$ cat src/rtl/conv_window_sched_if.sv
// Memory-read and FIFO-push bus between the window scheduler and its memories/FIFO.
interface conv_window_sched_if #(
  parameter int PIXEL_WIDTH  = 8,
  parameter int WEIGHT_WIDTH = 8,
  parameter int PA_W         = 10,
  parameter int WA_W         = 4
);
  logic                                mem_rd;
  logic [PA_W-1:0]                     pixel_addr;
  logic [WA_W-1:0]                     weight_addr;
  logic [PIXEL_WIDTH-1:0]              pixel_rdata;
  logic [WEIGHT_WIDTH-1:0]             weight_rdata;
  logic                                fifo_afull;
  logic                                fifo_write;
  logic [PIXEL_WIDTH+WEIGHT_WIDTH-1:0] fifo_wdata;

  modport master (
    output mem_rd, pixel_addr, weight_addr, fifo_write, fifo_wdata,
    input  pixel_rdata, weight_rdata, fifo_afull
  );

  modport slave (
    input  mem_rd, pixel_addr, weight_addr, fifo_write, fifo_wdata,
    output pixel_rdata, weight_rdata, fifo_afull
  );
endinterface

$ cat src/rtl/conv_window_sched.sv
// Issues pixel/weight reads for every KxK convolution window in raster order and
// forwards the returned pair into a downstream FIFO, throttled by fifo_afull.
module conv_window_sched #(
  parameter int IMG_W        = 32,
  parameter int IMG_H        = 32,
  parameter int K            = 3,
  parameter int PIXEL_WIDTH  = 8,
  parameter int WEIGHT_WIDTH = 8
) (
  input  logic                 clk,
  input  logic                 reset,
  input  logic                 start,
  output logic                 busy,
  output logic                 done,
  output logic [9:0]           win_cnt,
  conv_window_sched_if.master  bus
);

  localparam int PA_W = $clog2(IMG_W*IMG_H);
  localparam int WA_W = $clog2(K*K);
  localparam int RW   = $clog2(IMG_H+1);
  localparam int CW   = $clog2(IMG_W+1);
  localparam int KW   = $clog2(K+1);

  localparam logic [RW-1:0] ROW_LAST = RW'(IMG_H-K);
  localparam logic [CW-1:0] COL_LAST = CW'(IMG_W-K);
  localparam logic [KW-1:0] K_LAST   = KW'(K-1);

  typedef enum logic [1:0] {IDLE, FETCH, DRAIN, DONE} state_t;

  state_t          state_q, state_d;
  logic [RW-1:0]   row_q;
  logic [CW-1:0]   col_q;
  logic [KW-1:0]   kr_q, kc_q;
  logic            rd_p0;
  logic            vld_p1;
  logic            start_acc;
  logic            kc_last, kr_last, col_last, row_last, win_last, pass_last;

  assign kc_last   = (kc_q == K_LAST);
  assign kr_last   = (kr_q == K_LAST);
  assign col_last  = (col_q == COL_LAST);
  assign row_last  = (row_q == ROW_LAST);
  assign win_last  = kc_last && kr_last;
  assign pass_last = win_last && col_last && row_last;
  assign start_acc = (state_q == IDLE) && start;

  always_comb begin
    state_d = state_q;
    rd_p0   = 1'b0;
    case (state_q)
      IDLE:  if (start) state_d = FETCH;
      FETCH: begin
        rd_p0 = !bus.fifo_afull;
        if (rd_p0 && pass_last) state_d = DRAIN;
      end
      // No reads are issued here, so the only outstanding one is written this cycle.
      DRAIN: state_d = DONE;
      DONE:  state_d = IDLE;
      default: state_d = IDLE;
    endcase
  end

  always_ff @(posedge clk) begin
    if (reset) begin
      state_q <= IDLE;
      vld_p1  <= 1'b0;
      win_cnt <= '0;
    end else begin
      state_q <= state_d;
      vld_p1  <= rd_p0;
      if (start_acc)
        win_cnt <= '0;
      else if (rd_p0 && win_last)
        win_cnt <= win_cnt + 10'd1;
    end
  end

  // Stage p0: scan counters; they wrap to zero after the final read of a pass.
  always_ff @(posedge clk) begin
    if (reset) begin
      row_q <= '0;
      col_q <= '0;
      kr_q  <= '0;
      kc_q  <= '0;
    end else if (rd_p0) begin
      if (kc_last) begin
        kc_q <= '0;
        if (kr_last) begin
          kr_q <= '0;
          if (col_last) begin
            col_q <= '0;
            row_q <= row_last ? '0 : row_q + RW'(1);
          end else begin
            col_q <= col_q + CW'(1);
          end
        end else begin
          kr_q <= kr_q + KW'(1);
        end
      end else begin
        kc_q <= kc_q + KW'(1);
      end
    end
  end

  assign bus.mem_rd      = rd_p0;
  assign bus.pixel_addr  = PA_W'((32'(row_q) + 32'(kr_q)) * IMG_W + 32'(col_q) + 32'(kc_q));
  assign bus.weight_addr = WA_W'(32'(kr_q) * K + 32'(kc_q));

  // Stage p1: memory data returns one cycle after the read strobe.
  assign bus.fifo_write  = vld_p1;
  assign bus.fifo_wdata  = vld_p1 ? {bus.pixel_rdata, bus.weight_rdata} : '0;

  assign busy = (state_q == FETCH) || (state_q == DRAIN);
  assign done = (state_q == DONE);

endmodule

$ cat src/flat_wrapper.sv
// flat-port wrapper written by rule: the top's interface ports become plain ports
module conv_window_sched_flat 
#(
  parameter int IMG_W        = 32,
  parameter int IMG_H        = 32,
  parameter int K            = 3,
  parameter int PIXEL_WIDTH  = 8,
  parameter int WEIGHT_WIDTH = 8
)
  (clk, reset, start, busy, done, win_cnt, bus_mem_rd, bus_pixel_addr, bus_weight_addr, bus_fifo_write, bus_fifo_wdata, bus_pixel_rdata, bus_weight_rdata, bus_fifo_afull);
  conv_window_sched_if #(.PIXEL_WIDTH(PIXEL_WIDTH), .WEIGHT_WIDTH(WEIGHT_WIDTH), .PA_W(10), .WA_W(4)) bus_i ();
  input  logic clk;
  input  logic reset;
  input  logic start;
  output logic busy;
  output logic done;
  output logic [9:0] win_cnt;
  output wire logic [$bits(bus_i.mem_rd)-1:0] bus_mem_rd;
  output wire logic [$bits(bus_i.pixel_addr)-1:0] bus_pixel_addr;
  output wire logic [$bits(bus_i.weight_addr)-1:0] bus_weight_addr;
  output wire logic [$bits(bus_i.fifo_write)-1:0] bus_fifo_write;
  output wire logic [$bits(bus_i.fifo_wdata)-1:0] bus_fifo_wdata;
  input wire logic [$bits(bus_i.pixel_rdata)-1:0] bus_pixel_rdata;
  input wire logic [$bits(bus_i.weight_rdata)-1:0] bus_weight_rdata;
  input wire logic [$bits(bus_i.fifo_afull)-1:0] bus_fifo_afull;
  assign bus_mem_rd = bus_i.mem_rd;
  assign bus_pixel_addr = bus_i.pixel_addr;
  assign bus_weight_addr = bus_i.weight_addr;
  assign bus_fifo_write = bus_i.fifo_write;
  assign bus_fifo_wdata = bus_i.fifo_wdata;
  assign bus_i.pixel_rdata = bus_pixel_rdata;
  assign bus_i.weight_rdata = bus_weight_rdata;
  assign bus_i.fifo_afull = bus_fifo_afull;
  conv_window_sched #(.IMG_W(IMG_W), .IMG_H(IMG_H), .K(K), .PIXEL_WIDTH(PIXEL_WIDTH), .WEIGHT_WIDTH(WEIGHT_WIDTH)) u_core (.clk(clk), .reset(reset), .start(start), .busy(busy), .done(done), .win_cnt(win_cnt), .bus(bus_i));
endmodule
$ cat config.mk
export PLATFORM = asap7
export DESIGN_NAME = conv_window_sched_flat
export DESIGN_NICKNAME = d
export VERILOG_FILES = /design/src/rtl/conv_window_sched_if.sv /design/src/rtl/conv_window_sched.sv /design/src/flat_wrapper.sv
export SDC_FILE = /design/constraint.sdc
export NUM_CORES = 1
export LEC_CHECK = 0
export ABC_AREA = 1
export CORE_AREA = 1 1 9.2 9.4
export CORNER = BC
export DETAILED_ROUTE_END_ITERATION = 16
export DIE_AREA = 0 0 10.2 10.4
export DONT_BUFFER_PORTS = 1
export PLACE_DENSITY = 0.66
export SLEW_MARGIN = 5
export SYNTH_ARGS = -nofsm -noshare
export SYNTH_HDL_FRONTEND = slang
export SYNTH_SLANG_ARGS = --single-unit
export TNS_END_PERCENT = 20
$ cat constraint.sdc
# times in ps, capacitances in fF
create_clock -name clk -period 330 [get_ports clk]
set_input_delay 66 -clock clk [delete_from_list [all_inputs] [get_ports clk]]
set_output_delay 66 -clock clk [all_outputs]
set_load 2 [all_outputs]
==> summary.md <==
| Metric | Value |
|---|---|
| Status | complete, no violations |
| First-pass GRT wire length | 905 um |
| Die area | 106 um2 |
| CTS Root Cell | BUFx2 |
| CTS Buffer Depth | 2 |
| Req. time, crit path | ~260 ps |
| WL M3 | between 200 and 250 um |
| Final worst slack | 14.1 ps |
| Final Cycle Share | 0.957 |
| Netlist area before placement | about 32 um2 |
| Crit path arrival time | roughly 250 ps |
| M4 WL | ~60 um |
| Wl on M2 | 208 um |
| Syn-to-layout area delta | 7.38% |
| Post-synth top area cell | DFFHQNx1 |
| Startpoint type of the worst setup path | flip-flop |
| Core Area | around 66 um2 |
| HPWL after DPL | 452 um |
| CTS tree | done |
| Post-route ant nets | 0 |
| Fmax | 3170 MHz |
| GRT M2 Usage | 0.139 |
| Switching portion of total power | 0.238 |
| NetSw | 0.0789 mW |
| Top post-synthesis cells by count | INVx1 (34), DFFHQNx1 (29), NAND2x1 (28), NOR2x1 (28), AND2x2 (26) |
| GR Overflow Total | 0 |
| Yosys warning count | 1 |
| Fraction of layout cells with a size suffix above 1 | 0.326 |
| VDD IR max | between 2 and 2.5 mV |
| Nets | around 290 |
| Setup Viol. Count Final | 0 |
| Fin. max-slew vios | 0 |
| Vias in the first global route | a little over 2000 |
| Seq cells post-synth | 29 |
| DP Worst Slack | approximately 50 ps |
| Clock slew at reported path FFs | approximately 22 ps |
| Die Width | roughly 10 um |
| Die height | about 10 um |
| Final Cell Area | approximately 35 um2 |
| Worst setup path category | flip-flop to output port |
| Clock power share | 0.461 |
| Starting density of the core | 0.488 |
| Combinational power share | 0.112 |
| CTS Buf Count | 5 |
| CP max FO | 6 |
| Fill count | 350 |
| DRT iter0 DRCs | 47 |
| Clock sink count | 29 |
| Gate Count Post-Synth | 262 |
| Max Cap Violations | 0 |
| Syn Nets | between 200 and 300 |
| Drt wl/cell | 1.67 um |
| Postcts setup bufs | 0 |
| Layer with the highest usage | M2 |
| I/O pins | 64 |
| Yosys top cell area share | 0.263 |
| Vias/cell | approximately 6.3 |
| Hold Path Cell Cnt | 1 |
| Sequential share of the synthesized area | 0.263 |
| Antenna cells | 0 |
| Placed inst area | roughly 33 um2 |
| Routability cong. | about 0.55 |
| Final wirelength | around 540 um |
| Reg2Reg Depth | 6 |
| Crit path capture type | output port |
| DRC errors left | 0 |
| Largest net degree at the start of global routing | 18 |
| Slew Limit Headroom | 0.760 |
| Synth cell types | 36 |
| Sequential share of power | 0.427 |
| M4 Use GR | 0.0350 |
| H-tree depth | 2 |
| IO buf count | 0 |
| Setup Skew | between 4 and 5 ps |
| Initial DRT Pass Iterations | 3 |
| Via count | around 2000 |
| TNS Setup | 0 ps |
| Top_reg_cell synth | DFFHQNx1 |
| Worst Hold Slack | around 21 ps |
| Min Clock Period, post-route | about 320 ps |
| Worst Hold Class | input pin to flip-flop |
| Final Hold Fails | 0 |
| Top-count cell post-synth | INVx1 |
| P_leak | around 21 nW |
| Pint | approximately 0.25 mW |
| Worst Tran Pin Value | around 77 ps |
| Main area contributors after synthesis | DFFHQNx1 (26%), NAND2x1 (7.6%), NOR2x1 (7.6%) |
| Gr usage total | 0.0660 |
| Cell Pwr Density | ~9600 nW/um2 |
| Cell Rows | 30 |
| RSZ-0062 raised after global routing | no |
| Routing usage on M3 | 0.127 |
| Asr flop ratio synth | 0 |
| Mean post-synth cell area | around 0.12 um2 |
| Worst-Skew Late Latency | between 30 and 40 ps |
-- worst max-delay path, stage by stage (launching register included) --
cell	delay, ps
DFFHQNx2	54
INVx1	22
FAx1	29
NOR2x1	20
NAND2x1	21
OA22x2	23
NOR2x2	10
NAND2x1	12
XOR2x1	20
-- metal layers --
metal,share of wire,up-vias
M1,-,818
M2,0.38,1077
M3,0.44,106
M4,0.11,39
M5,0.065,0
M6,0,0
M7,0,-
-- stage by stage --
stage                     power [mW]  instances  utilization
after floorplan                0.186        262            -
after global placement         0.184        316        0.504
after detailed placement       0.184        316        0.504
after CTS                      0.333        324        0.523
after global routing           0.339        324        0.524
final                          0.331        324        0.524
-- layout by cell type, fill, tap and decap left out, types with 2 or more instances in the layout --
cell type,Yosys,final
AND2x2,26,26
AND3x1,7,7
AO21x1,12,12
AOI211x1,3,3
AOI21x1,14,14
BUFx12,0,2
BUFx2,3,5
DFFHQNx1,29,28
FAx1,3,3
INVx1,34,34
INVx2,2,2
NAND2x1,28,28
NAND2x2,3,3
NAND3x1,5,5
NOR2x1,28,28
NOR2x2,8,8
NOR3x1,2,2
OA211x2,3,3
OA21x2,7,7
OAI21x1,8,8
OR4x1,2,2
OR5x1,2,2
XNOR2x2,3,3
XOR2x1,2,2
XOR2x2,14,14
-- path summary, 6_finish.rpt --
path | startpoint | endpoint | slack (ps)
setup reg to reg | u_core.state_q[0] | u_core.row_q[0] | 131
setup / recovery | u_core.kc_q[1] | bus_pixel_addr[8] | 14
hold reg to reg | u_core.win_cnt[1] | u_core.win_cnt[1] | 44
hold / removal | reset | u_core.row_q[4] | 21
-- registers in the layout, summed over array words and instances, names as in the netlist --
name,flops
u_core.row_q,6
u_core.win_cnt,10
u_core.kr_q,2
u_core.kc_q,2
u_core.col_q,6
u_core.bus.fifo_write,1
u_core.state_q,2
-- layout make-up --
class / instances / area [um2] / share of cell area
Clock buffer: 8 / 1.27 / 0.0367
Inverter: 39 / 1.90 / 0.0548
Multi-Input combinational cell: 187 / 21.1 / 0.610
Sequential cell: 29 / 8.47 / 0.245
Tap cell: 60 / 1.75 / 0.0506
Timing Repair Buffer: 1 / 0.0875 / 0.00253
-- kinds of logic (layout without fill, tap and decap cells) --
| group | after synthesis | count (layout) | synth area share |
|---|---|---|---|
| AOI/OAI and AO/OA | 49 | 49 | 0.171 |
| and+or+nand+nor | 116 | 116 | 0.370 |
| xor gates and xnor gates | 19 | 19 | 0.0955 |
| buffers and inverters | 46 | 48 | 0.0819 |
| adders and majority gates | 3 | 3 | 0.0190 |
| DFF | 29 | 29 | 0.263 |
-- what timing repair did --
| action | in CTS | in global routing |
|---|---|---|
| hold buffers | 0 | 0 |
| setup endpoints to repair | 0 | 3 |
| gates resized for setup | 0 | 1 |
-- power groups by stage --
stage | logic [mW] | registers, mW | clock network, mW
after floorplan | 0.0417 | 0.144 | 0
after global placement | 0.0375 | 0.147 | 0
after detailed placement | 0.0376 | 0.147 | 0
after CTS | 0.0377 | 0.141 | 0.154
after global routing | 0.0394 | 0.142 | 0.158
final | 0.0372 | 0.142 | 0.153
Power figures use the tool's default switching activity.
